<file path="src/rtl/eth_pkg.sv">
// eth_pkg: constants, FSM state encoding and the output word type shared by
// the Ethernet receive deframer and the transmit framer.
package eth_pkg;

  localparam logic [7:0]  ETH_PREAMBLE_BYTE = 8'h55;
  localparam logic [7:0]  ETH_SFD           = 8'hD5;
  localparam logic [15:0] ETH_TYPE_IPV4     = 16'h0800;
  localparam int          ETH_HDR_BYTES     = 14;   // dst(6) + src(6) + type(2)

  typedef enum logic [2:0] {
    ST_HUNT, ST_PRE, ST_DST, ST_SRC, ST_TYPE, ST_PAY, ST_DROP
  } eth_state_e;

  typedef struct packed {
    logic [31:0] data;
    logic [3:0]  keep;
    logic        last;
    logic        err;
  } eth_word_t;

  // MSB-first contiguous byte enables for n packed bytes (0..4).
  function automatic logic [3:0] keep_mask(input logic [2:0] n);
    case (n)
      3'd0:    return 4'b0000;
      3'd1:    return 4'b1000;
      3'd2:    return 4'b1100;
      3'd3:    return 4'b1110;
      default: return 4'b1111;
    endcase
  endfunction

endpackage

</file>
<file path="src/rtl/eth_rx_unpack.sv">
// eth_rx_unpack: 48-to-8 gearbox. Holds one MAC beat and presents it one byte
// per cycle, byte 0 ([47:40]) first.
//   mac_rx_*   : beat input; ready is high whenever the hold register is empty
//   byte_*     : byte presented to the parser, byte_final tags the frame's last byte
//   stall      : parser cannot consume the presented byte this cycle
module eth_rx_unpack (
  input  logic        clk,
  input  logic        rst,
  input  logic [47:0] mac_rx_data,
  input  logic        mac_rx_valid,
  input  logic        mac_rx_last,
  input  logic [2:0]  mac_rx_bytes,
  output logic        mac_rx_ready,
  output logic        byte_valid,
  output logic [7:0]  byte_data,
  output logic        byte_final,
  input  logic        stall
);

  logic [47:0] hold;
  logic [2:0]  idx, top_idx;
  logic        full, hold_last, end_beat, take;

  assign mac_rx_ready = !full && !rst;
  assign end_beat     = (idx == top_idx);
  assign take         = full && !stall;
  assign byte_valid   = full;
  assign byte_data    = hold[47:40];
  assign byte_final   = hold_last && end_beat;

  always_ff @(posedge clk) begin
    if (rst) begin
      hold      <= '0;
      idx       <= '0;
      top_idx   <= '0;
      full      <= 1'b0;
      hold_last <= 1'b0;
    end else if (mac_rx_valid && mac_rx_ready) begin
      hold      <= mac_rx_data;
      idx       <= '0;
      full      <= 1'b1;
      hold_last <= mac_rx_last;
      // out-of-range byte counts on a last beat are treated as a full beat
      top_idx   <= (mac_rx_last && mac_rx_bytes inside {[3'd1:3'd6]}) ?
                   mac_rx_bytes - 3'd1 : 3'd5;
    end else if (take) begin
      hold <= hold << 8;
      if (end_beat) full <= 1'b0;
      else          idx  <= idx + 3'd1;
    end
  end

endmodule

</file>
<file path="src/rtl/eth_rx_deframer.sv">
// eth_rx_deframer: receive Ethernet deframer. Validates preamble/SFD, dst MAC
// and EtherType, captures src MAC, and packs IPv4 payload into 32-bit words.
//   mac_rx_*     : 48-bit beat stream from the MAC
//   tcp_ip_rx_*  : payload words (data/keep/last/err) with valid/ready
//   rx_src_mac   : source MAC of the current/last accepted frame
//   rx_drop      : one-cycle pulse per discarded frame
// Build option ETH_RX_STATS_EN adds saturating stat_good/stat_drop counters.
module eth_rx_deframer
  import eth_pkg::*;
#(
  parameter logic [47:0] MAC_ADDR_LOCAL    = 48'h000A35000001,
  parameter int          MAX_PAYLOAD_BYTES = 1500
) (
  input  logic        clk,
  input  logic        rst,
  input  logic [47:0] mac_rx_data,
  input  logic        mac_rx_valid,
  input  logic        mac_rx_last,
  input  logic [2:0]  mac_rx_bytes,
  output logic        mac_rx_ready,
  output logic [31:0] tcp_ip_rx_data,
  output logic [3:0]  tcp_ip_rx_keep,
  output logic        tcp_ip_rx_last,
  output logic        tcp_ip_rx_err,
  output logic        tcp_ip_rx_valid,
  input  logic        tcp_ip_rx_ready,
  output logic [47:0] rx_src_mac,
  output logic        rx_drop
`ifdef ETH_RX_STATS_EN
  ,
  output logic [15:0] stat_good,
  output logic [15:0] stat_drop
`endif
);

  localparam logic [10:0] PAY_MAX   = 11'(MAX_PAYLOAD_BYTES);
  localparam logic [2:0]  TYPE_LAST = 3'(ETH_HDR_BYTES - 13);  // index of 2nd type byte

  eth_state_e  state, state_nxt;
  logic        b_valid, b_final, stall, take;
  logic [7:0]  b_data, type_hi;
  logic [2:0]  pre_cnt, pre_nxt, hdr_cnt, hdr_nxt, pk_n, pk_n_nxt;
  logic        dst_ok, dst_ok_nxt, dst_hit, sat;
  logic        drop_req, emit_req, pack_en, enter_pay;
  logic [47:0] dst_cmp, src_sh, src_mac;
  logic [10:0] pay_cnt;
  logic [31:0] pk_data, pk_data_nxt;
  eth_word_t   ow;
  logic        ovalid, drop;

  eth_rx_unpack u_unpack (
    .clk          (clk),
    .rst          (rst),
    .mac_rx_data  (mac_rx_data),
    .mac_rx_valid (mac_rx_valid),
    .mac_rx_last  (mac_rx_last),
    .mac_rx_bytes (mac_rx_bytes),
    .mac_rx_ready (mac_rx_ready),
    .byte_valid   (b_valid),
    .byte_data    (b_data),
    .byte_final   (b_final),
    .stall        (stall)
  );

  assign sat         = (pay_cnt == PAY_MAX);
  assign dst_hit     = (b_data == dst_cmp[47:40]);
  assign pk_data_nxt = pack_en ? (pk_data | ({b_data, 24'h0} >> (8 * pk_n))) : pk_data;
  assign pk_n_nxt    = pack_en ? pk_n + 3'd1 : pk_n;
  // Only a byte that would load the output register waits on a full one.
  assign stall       = ovalid && !tcp_ip_rx_ready && emit_req;
  assign take        = b_valid && !stall;

  always_comb begin
    state_nxt  = state;
    pre_nxt    = pre_cnt;
    hdr_nxt    = hdr_cnt;
    dst_ok_nxt = dst_ok;
    drop_req   = 1'b0;
    emit_req   = 1'b0;
    pack_en    = 1'b0;
    enter_pay  = 1'b0;
    case (state)
      ST_HUNT:
        if (b_final) drop_req = 1'b1;
        else if (b_data == ETH_PREAMBLE_BYTE) begin
          state_nxt = ST_PRE;
          pre_nxt   = 3'd1;
        end else state_nxt = ST_DROP;
      ST_PRE:
        if (b_final) begin
          drop_req  = 1'b1;
          state_nxt = ST_HUNT;
        end else if (b_data == ETH_PREAMBLE_BYTE && pre_cnt != 3'd7) pre_nxt = pre_cnt + 3'd1;
        else if (b_data == ETH_SFD) begin
          state_nxt  = ST_DST;
          hdr_nxt    = '0;
          dst_ok_nxt = 1'b1;
        end else state_nxt = ST_DROP;
      ST_DST:
        if (b_final) begin
          drop_req  = 1'b1;
          state_nxt = ST_HUNT;
        end else if (hdr_cnt == 3'd5) begin
          state_nxt = (dst_ok && dst_hit) ? ST_SRC : ST_DROP;
          hdr_nxt   = '0;
        end else begin
          hdr_nxt    = hdr_cnt + 3'd1;
          dst_ok_nxt = dst_ok && dst_hit;
        end
      ST_SRC:
        if (b_final) begin
          drop_req  = 1'b1;
          state_nxt = ST_HUNT;
        end else if (hdr_cnt == 3'd5) begin
          state_nxt = ST_TYPE;
          hdr_nxt   = '0;
        end else hdr_nxt = hdr_cnt + 3'd1;
      ST_TYPE:
        if (b_final) begin
          drop_req  = 1'b1;
          state_nxt = ST_HUNT;
        end else if (hdr_cnt != TYPE_LAST) hdr_nxt = hdr_cnt + 3'd1;
        else begin
          hdr_nxt = '0;
          if ({type_hi, b_data} == ETH_TYPE_IPV4) begin
            state_nxt = ST_PAY;
            enter_pay = 1'b1;
          end else state_nxt = ST_DROP;
        end
      ST_PAY: begin
        // past the limit bytes are discarded; the frame-final byte still
        // flushes whatever is packed (possibly nothing) with err set
        pack_en  = !sat;
        emit_req = b_final || (!sat && pk_n == 3'd3);
        if (b_final) state_nxt = ST_HUNT;
      end
      ST_DROP:
        if (b_final) begin
          drop_req  = 1'b1;
          state_nxt = ST_HUNT;
        end
      default: state_nxt = ST_HUNT;
    endcase
  end

  always_ff @(posedge clk) begin
    if (rst) state <= ST_HUNT;
    else if (take) state <= state_nxt;
  end

  always_ff @(posedge clk) begin
    if (rst) begin
      pre_cnt <= '0;
      hdr_cnt <= '0;
      dst_ok  <= 1'b0;
      dst_cmp <= '0;
      src_sh  <= '0;
      src_mac <= '0;
      type_hi <= '0;
      pay_cnt <= '0;
      pk_data <= '0;
      pk_n    <= '0;
    end else if (take) begin
      pre_cnt <= pre_nxt;
      hdr_cnt <= hdr_nxt;
      dst_ok  <= dst_ok_nxt;
      dst_cmp <= (state == ST_DST) ? dst_cmp << 8 : MAC_ADDR_LOCAL;
      if (state == ST_SRC)  src_sh  <= {src_sh[39:0], b_data};
      if (state == ST_TYPE) type_hi <= b_data;
      if (enter_pay) begin
        src_mac <= src_sh;
        pay_cnt <= '0;
        pk_data <= '0;
        pk_n    <= '0;
      end else if (state == ST_PAY) begin
        if (pack_en) pay_cnt <= pay_cnt + 11'd1;
        pk_data <= emit_req ? '0 : pk_data_nxt;
        pk_n    <= emit_req ? '0 : pk_n_nxt;
      end
    end
  end

  always_ff @(posedge clk) begin
    if (rst) begin
      ovalid <= 1'b0;
      ow     <= '0;
      drop   <= 1'b0;
    end else begin
      drop <= take && drop_req;
      if (take && emit_req) begin
        ovalid <= 1'b1;
        ow     <= '{data: pk_data_nxt, keep: keep_mask(pk_n_nxt), last: b_final, err: sat};
      end else if (ovalid && tcp_ip_rx_ready) ovalid <= 1'b0;
    end
  end

  assign tcp_ip_rx_valid = ovalid;
  assign tcp_ip_rx_data  = ow.data;
  assign tcp_ip_rx_keep  = ow.keep;
  assign tcp_ip_rx_last  = ow.last;
  assign tcp_ip_rx_err   = ow.err;
  assign rx_src_mac      = src_mac;
  assign rx_drop         = drop;

`ifdef ETH_RX_STATS_EN
  always_ff @(posedge clk) begin
    if (rst) begin
      stat_good <= '0;
      stat_drop <= '0;
    end else begin
      if (ovalid && tcp_ip_rx_ready && ow.last && stat_good != 16'hFFFF) stat_good <= stat_good + 16'd1;
      if (drop && stat_drop != 16'hFFFF) stat_drop <= stat_drop + 16'd1;
    end
  end
`endif

endmodule

</file>
<file path="config.mk">
export PLATFORM = ihp-sg13g2
export DESIGN_NAME = eth_rx_deframer
export DESIGN_NICKNAME = d
export VERILOG_FILES = /design/src/rtl/eth_pkg.sv /design/src/rtl/eth_rx_unpack.sv /design/src/rtl/eth_rx_deframer.sv
export SDC_FILE = /design/constraint.sdc
export NUM_CORES = 1
export LEC_CHECK = 0
export BUFFER_PORTS_ARGS = -buffer_cell sg13g2_buf_4
export CAP_MARGIN = 20
export CORE_UTILIZATION = 41
export CTS_CLUSTER_DIAMETER = 30
export DETAILED_ROUTE_END_ITERATION = 8
export GPL_ROUTABILITY_DRIVEN = 0
export GPL_TIMING_DRIVEN = 0
export PLACE_DENSITY_LB_ADDON = 0.3
export SYNTH_ARGS = -nofsm -noshare
export SYNTH_HDL_FRONTEND = slang
export SYNTH_SLANG_ARGS = --single-unit
</file>
<file path="constraint.sdc">
create_clock -name clk -period 2.1 [get_ports clk]
set_clock_uncertainty 0.2 [all_clocks]
set_input_delay 0.21 -clock clk [delete_from_list [all_inputs] [get_ports clk]]
set_output_delay 0.21 -clock clk [all_outputs]
set_load 0.01 [all_outputs]
</file>
After elaboration in Yosys (flattened, before gate mapping)
Cells that the tools add are included.

Add/subtract/negate cells: 6. $lt $le $gt $ge: 2. Equality and inequality tests: 34. Shift-type cells: 1. Multiplexer cells: 63. Bitwise gates (word level): 2. Reduce and logical (&&, ||, !) cells: 45.

Operators by type and width (number): two-way mux 48 bit (3); two-way mux 32 bit (4); two-way mux 3 bit (29); two-way mux 11 bit (3); OR 32 bit (1); >> shifter 32 x 6 -> 32 bit (1); AND reduction 7 bit (3); != test 2 bit, second input constant (10); two-way mux 1 bit (18); case mux 3 bit (6 select lines) (1); equality test 16 x 12 -> 1 bit, second input constant (1); case mux 4 bit (4 select lines) (1); equality test 3 x 2 -> 1 bit, second input constant (5); != test 3 bit, second input constant (5); logical AND 1 bit (14); nonzero test 2 bit (7); adder 3 x 1 -> 3 bit, second input constant (4); equality test 3 bit, second input constant (4); AND reduction 2 bit (6); adder 11 x 1 -> 11 bit, second input constant (1); equality test 11 bit, second input constant (1); case mux 3 bit (3 select lines) (1); equality test 8 x 7 -> 1 bit, second input constant (1); equality test 8 bit (1); other kinds (20) (28).

Register bits: 304. Input bits: 56. Logic and storage cells: 175.

Longest topological paths before layout
Gate-level depths: netlist of the first run.

Word-level depth: 10. Mapped depth: 12. Mapped depth without buffers: 6.

Modules after synthesis
A second synthesis of the first run with hierarchy kept.

Cell total of the unflattened synthesis: 1312. Area total of the unflattened synthesis: 23058.6 µm².

Modules (own cells, without submodules): eth_rx_deframer (times used 1, cells each 998, area an instance 17835.4 µm²); eth_rx_unpack (times used 1, cells each 314, area an instance 5223.2 µm²).

Worst setup path before layout of the first run
No wires, ideal clock.

Path type: reg-to-reg. Start: reg u_unpack.hold[46]. End: reg pk_data[0]. Setup time: 131 ps. Arrival: 1358 ps. Data required time: 1769 ps. Path slack: 412 ps. Cell stages (with the launch flop): 12. Path through: dfrbpq_1 -> buf_16 -> or4_1 -> nor4_2 -> nand4_1 -> buf_4 -> a221oi_1 -> buf_4 -> nor2b_2 -> buf_8 -> buf_16 -> nor3_2.

Word-level cells in the longest chain between the ends: 7. Elaborated cells between the ends (all ways): 8.

Ends and longest elaborated chain: start, declared (RTL line eth_rx_unpack.sv:20) `logic [47:0] hold;`; start signal, assigned (RTL line eth_rx_unpack.sv:39) `hold <= mac_rx_data;`; start signal, assigned (RTL line eth_rx_unpack.sv:47) `hold <= hold << 8;`; equality test 16 x 12 -> 1 bit (*) (RTL line eth_rx_deframer.sv:125) `if ({type_hi, b_data} == ETH_TYPE_IPV4) begin`; two-way mux 1 bit (*) (RTL line eth_rx_deframer.sv:125); two-way mux 1 bit (*) (RTL line eth_rx_deframer.sv:122) `end else if (hdr_cnt != TYPE_LAST) hdr_nxt = hdr_cnt + 3'd1;`; two-way mux 1 bit (*) (RTL line eth_rx_deframer.sv:119) `if (b_final) begin`; two-way mux 1 bit (*) (RTL line eth_rx_deframer.sv:82) `case (state)`; nonzero test 2 bit (no source line); AND reduction 2 bit (no source line); end signal, assigned (RTL line eth_rx_deframer.sv:177) `pk_data <= emit_req ? '0 : pk_data_nxt;`; end, declared (RTL line eth_rx_deframer.sv:47) `logic [31:0] pk_data, pk_data_nxt;`.

Mark *: on every way between the ends. The rest lies on a longest branch, timed or not. A chain may end at the register's enable or synchronous reset.

Worst setup path after layout of the first run
Start: reg state[2]. End: reg ow (netlist bit tcp_ip_rx_keep[3]).

Word-level cells in the longest chain between the ends: 6. Elaborated cells between the ends (all ways): 13.

Ends and longest elaborated chain: start, declared (RTL line eth_rx_deframer.sv:39) `eth_state_e state, state_nxt;`; start signal, assigned (RTL line eth_rx_deframer.sv:148) `else if (take) state <= state_nxt;`; equality test 3 bit (*) (RTL line eth_rx_deframer.sv:82); branches (longest 5 deep; another with case mux 4 bit (4 select lines)); end signal, assigned (RTL line eth_rx_deframer.sv:192) `ow <= '{data: pk_data_nxt, keep: keep_mask(pk_n_nxt), last: b_final, err: sat};`; end, declared (RTL line eth_rx_deframer.sv:48) `eth_word_t ow;`.

Mark *: on every way between the ends.

==> results of run 1 <==
state kept, by name, summed over array words and instances, names as in the netlist:
register	flops
dst_cmp	6
dst_ok	1
hdr_cnt	3
pay_cnt	11
pk_data	32
pk_n	3
pre_cnt	3
rx_drop	1
rx_src_mac	48
src_sh	48
state	3
tcp_ip_rx_data	32
tcp_ip_rx_err	1
tcp_ip_rx_keep	4
tcp_ip_rx_last	1
tcp_ip_rx_valid	1
type_hi	8
u_unpack.byte_valid	1
u_unpack.hold	48
u_unpack.hold_last	1
u_unpack.idx	3
u_unpack.top_idx	3
worst max-delay path by stage:
stage,startpoint,end,cells past startpoint
global route,state[2],rx_src_mac[26],16
floorplan,u_unpack.hold[46],pk_data[0],11
CTS,u_unpack.hold[46],pk_data[23],13
global placement,pay_cnt[6],src_sh[35],9
detailed placement,state[2],rx_src_mac[40],15
finish,state[2],tcp_ip_rx_keep[3],15
timing repair:
| item | 4_1_cts | 5_1_grt |
|---|---|---|
| endpoints found under the setup margin | 225 | 191 |
| setup buffers | 19 | 10 |
| resized for setup | 76 | 47 |
| endpoints found under the hold margin | 71 | 0 |
| cloned | 0 | 0 |
| pin swaps | 9 | 14 |
| hold buffers | 57 | 0 |
cell type report:
type / instances / area, um^2 / area share
Clock inverter: 47 / 314 / 0.00883
Sequential cell: 262 / 12800 / 0.361
Inverter: 20 / 111 / 0.00311
Multi-Input combinational cell: 947 / 8870 / 0.249
Clock buffer: 129 / 5480 / 0.154
Buffer: 127 / 1620 / 0.0457
Timing Repair Buffer: 326 / 4420 / 0.124
Tie cell: 262 / 1900 / 0.0535
power groups by stage:
stage          clock network, uW  logic, uW  registers, uW
2_1_floorplan                  0        341           6930
3_3_place_gp                   0        519           6930
3_5_place_dp                   0        574           6930
4_1_cts                    11100        666           6890
5_1_grt                    11400        768           6890
6_report                   11100        705           6890
metal layers:
metal / vias to the layer above / wire length (um) / global-route usage
Metal1: 6090 / - / -
Metal4: 0 / 2960 / 0.00697
Metal3: 378 / 24100 / 0.151
Metal2: 5512 / 30700 / 0.252
Metal5: - / 0 / 0
cells in the final DEF (no fill, tap or decap), drive strengths merged:
cell         count
dlygate4sd3     57
nor3            71
nand3           32
nor2            53
nand2b          64
buf            521
dlygate4sd1      1
tiehi          262
dlygate4sd2      3
or4              4
and3             8
and2            26
dfrbpq         262
xnor2            5
inv             67
nand4           14
a221oi          12
a21o             6
nand3b           4
or2              5
or3              4
o21ai           53
a22oi           40
a21oi          268
nor2b            8
nand2          243
xor2             9
nor4            10
and4             8
critical path: stages (launching register included):
cell	delay, ps
dfrbpq_1	180
buf_8	80
buf_8	80
nand3b_1	120
buf_8	110
buf_4	90
or2_1	130
a21o_1	110
buf_2	100
a21oi_1	80
buf_4	110
buf_4	110
buf_4	110
buf_8	90
nand3_1	100
a21oi_1	100
metrics by stage:
stage / hold slack, ps / total power (uW) / utilization
6_report: 87.7 / 18700 / 0.636
5_1_grt: 104 / 19100 / 0.636
4_1_cts: 84.8 / 18700 / 0.631
3_5_place_dp: 79.1 / 7510 / 0.502
3_3_place_gp: 74.2 / 7450 / 0.490
2_1_floorplan: 64.4 / 7270 / -
cell families after synthesis:
family          after synthesis  synth area share
simple gates                554             0.212
buf+inv                     150            0.0760
compound gates              379             0.155
flops                       262             0.548
xor+xnor                     14           0.00868
other cells                   1          0.000310
==> impl_metrics.toml, run 1 <==
[global_route]
grt_max_degree = 17
antenna_found_initial = 0
overflow = 0
track_usage = 0.0998
grt_pass1_vias = 12300
grt_pass1_wl_um = 87800

[sta]
finalSetupViolations = 0
drv_fanout = 1
hold_violations = 0
drv_slew = 0
setup_ws_ps = 82.9
period_share = 0.961
maxSlewHeadroom = 0.850
tightest_slew_ps = 376
fmax_mhz = 496
tns_ps = 0
fin_crit_ps = 2020
rsz0062_at_grt = "no"

[pwr]
p_int_uw = 15500
p_comb_frac = 0.038
sw_frac_of_total = 0.168
p_sw_uw = 3150
clockPowerShare = 0.594
seq_power_share = 0.369
ir_drop_mv = 21.2
power.leakage_uw = 1.61
powerDensity_mw_per_mm2 = 526

[layout]
diodes = 0
stdcell_area_mm2 = 0.0356
drive_above_1_share = 0.238
filler_cell_count = 2659
layout-area-overhead-vs-synth_pct = 51.9
layout.nets = 2106
stdcell_count = 2120

[route]
drtIter0Drc = 776
wirelength_um = 57800
drc = 0
dr.pass1.iters = 5
vias = 12000
routedWlPerCell_um = 27.3
vias_per_cell = 5.65
ant_nets = 0

[place]
dp_slack_ps = -546
placed_cells = 1861
io_buffers = 143
place_hpwl_um = 41900
place_area_mm2 = 0.0281

[logic_synthesis]
yosysTopAreaCellShare = 0.548
synth_common_cells = "a21oi_1, dfrbpq_1, nand2_1, nand2b_1, o21ai_1"
synthFlopType = "dfrbpq_1"
ys_types = 41
ys_ff_latch = 262
ys_seq_area_frac = 0.548
syn_inst = 1360
synth_top_cell_by_area = "dfrbpq_1"
synthTopCellsByArea = "dfrbpq_1, a21oi_1, nand2_1"
yosysMostFrequentCell = "a21oi_1"
syn_area_mm2 = 0.0234
synth_area_per_cell_um2 = 17.2
ys_warn_count = 1

[floorplanning]
die_w_um = 274
ios = 145
fp-row-count = 62
nWellTaps = 0
coreArea_mm2 = 0.0559
start_util = 0.419
die_area_mm2 = 0.0751
die_h_um = 274

[critical_path]
r2r-end = "tcp_ip_rx_keep[3]"
crit_fanout = 8
rr_startpoint = "state[2]"
crit_type = "register to register"
crit_path_start_kind = "register"
r2r_slack_ps = 80
critical_path_arrival_ps = 2090
worst-r2r-cell-count = 15
cp-end-kind = "register"
required_ps = 2170

[worst_hold_path]
holdPathEnd = "pk_data[13]"
hold_depth = 2
hold_path.class = "register to register"
min_from = "pk_data[13]"

[cts]
cts_root_buf = "buf_8"
numCtsBuffers = 104
cts_tree = "built"
cts_buffer_depth = 3
h-tree-depth = 4
cts_sinks = 262
clk_pin_slew_ps = 20
insertion_delay_ps = 410

[outcome]
status = "finished with violations"
violations = "fanout limit"

[run]
drv_cap = 0
(Power assumes the default switching activity.)
==> run 2: changes to the inputs <==
- clock period: 2.1 -> 2.4 ns (I/O delays scaled with it)
==> run 2 against run 1 <==
  * The run still ends with fanout limit unresolved
  * Final area shrank 1.6%
  * Die area is the same
  * Sequential cell count is the same
  * Cell count shrank 0.75%
  * Critical path type unchanged
  * Largest cell class unchanged
  * Largest power group unchanged
==> impl_metrics.toml, run 2 (synthesis results as in run 1) <==
[sta]
period_share = 0.949
tightest_slew_ps = 363
rsz0062_at_grt = "no"
tns_ps = 0
hold_violations = 0
maxSlewHeadroom = 0.855
drv_slew = 0
drv_fanout = 1
fmax_mhz = 439
fin_crit_ps = 2280
setup_ws_ps = 123
finalSetupViolations = 0

[run]
drv_cap = 0

[worst_hold_path]
hold_depth = 2
min_from = "pk_data[13]"
hold_path.class = "register to register"

[layout]
layout.nets = 2090
drive_above_1_share = 0.219
layout_commonest_cell = "a21oi_1"
layout-area-overhead-vs-synth_pct = 49.5
fin_util = 0.626
diodes = 0
layout_common_cells = "a21oi_1, dfrbpq_1, tiehi"

[floorplanning]
coreArea_mm2 = 0.0559
nWellTaps = 0
die_area_mm2 = 0.0751
die_w_um = 274
die_h_um = 274
start_util = 0.419
fp-row-count = 62
ios = 145

[cts]
cts_buffer_depth = 3
clk_pin_slew_ps = 20
cts_root_buf = "buf_8"
cts_tree = "built"
insertion_delay_ps = 410
cts_sinks = 262
numCtsBuffers = 104
h-tree-depth = 4

[critical_path]
crit_fanout = 8
crit_path_start_kind = "register"
crit_type = "register to register"
startpoint = "state[2]"
required_ps = 2490
critical_path_arrival_ps = 2370
worst-r2r-cell-count = 13
cp-end-kind = "register"
rr_startpoint = "state[2]"

[route]
vias_per_cell = 5.65
ant_nets = 0
vias = 11900
drtIter0Drc = 730
routedWlPerCell_um = 27.2
wirelength_um = 57200
dr.pass1.iters = 4
drc = 0

[pwr]
powerDensity_mw_per_mm2 = 467
ir_drop_mv = 17.7
power.leakage_uw = 1.63

[global_route]
grt_max_degree = 17
antenna_found_initial = 0
overflow = 0
grt_pass1_vias = 12200
track_usage = 0.0994
grt_pass1_wl_um = 87500

[place]
dp_slack_ps = -246
io_buffers = 143
place_hpwl_um = 41900

[outcome]
violations = "fanout limit"
status = "finished with violations"
[run 2: cell count changes in the layout (fill, tap and decap cells not counted), sizes merged]
cell / previous run / this run
buf: 521 / 503
dlygate4sd3: 57 / 59
[run 2: cell type report]
| cell class | instances | area [um^2] |
|---|---|---|
| repair buffers | 307 | 3890 |
| multi-input cells | 947 | 8790 |
| clock buffers | 129 | 5480 |
| clock inverters | 47 | 314 |
| flip-flops and latches | 262 | 12800 |
| inverters | 20 | 111 |
| plain buffers | 130 | 1670 |
| fillers | 2711 | 20900 |
| tie cells | 262 | 1900 |
[run 2: routing by layer]
layer	vias up	global-route usage	routed length, um
Metal5	-	0	36
Metal4	6	0.00680	2800
Metal3	380	0.150	24000
Metal2	5455	0.252	30400
Metal1	6054	-	-
[run 2: final timing paths]
check	endpoint	slack (ps)
min	pk_data[13]	80
max reg2reg	u_unpack.hold[1]	120
min reg2reg	pk_data[13]	80
max	u_unpack.hold[1]	120
[run 2: what timing repair did]
action                                  CTS  global route
endpoints found under the setup margin  150           143
pin swaps                                 2             1
gates resized for setup                  13            18
hold buffers                             59             0
endpoints found under the hold margin    69             0
setup buffers                             5             3
[run 2: where the power goes]
group          internal (uW)  switching (uW)
clock network           7340            2370
registers               6000            24.4
logic                    242             350
total                  13600            2750
[run 2: through the flow]
stage	hold slack (ps)	std cells	total power, uW	instance area [um^2]
finish	82.5	2104	16300	35000
global route	104	2104	16700	35000
CTS	84.8	2101	16300	34900
detailed placement	79.1	1861	6570	28100
global placement	74.2	1764	6520	27400
floorplan	64.4	1621	6360	25300
[run 2: worst max-delay path: stages (launching register included)]
cell	delay [ps]
dfrbpq_1	180
buf_8	80
buf_2	120
nand3b_1	140
buf_8	100
buf_2	120
nor2_2	120
a21oi_2	140
buf_8	110
buf_1	120
nand2_2	130
nand3_1	130
a21oi_1	100
dlygate4sd3_1	380
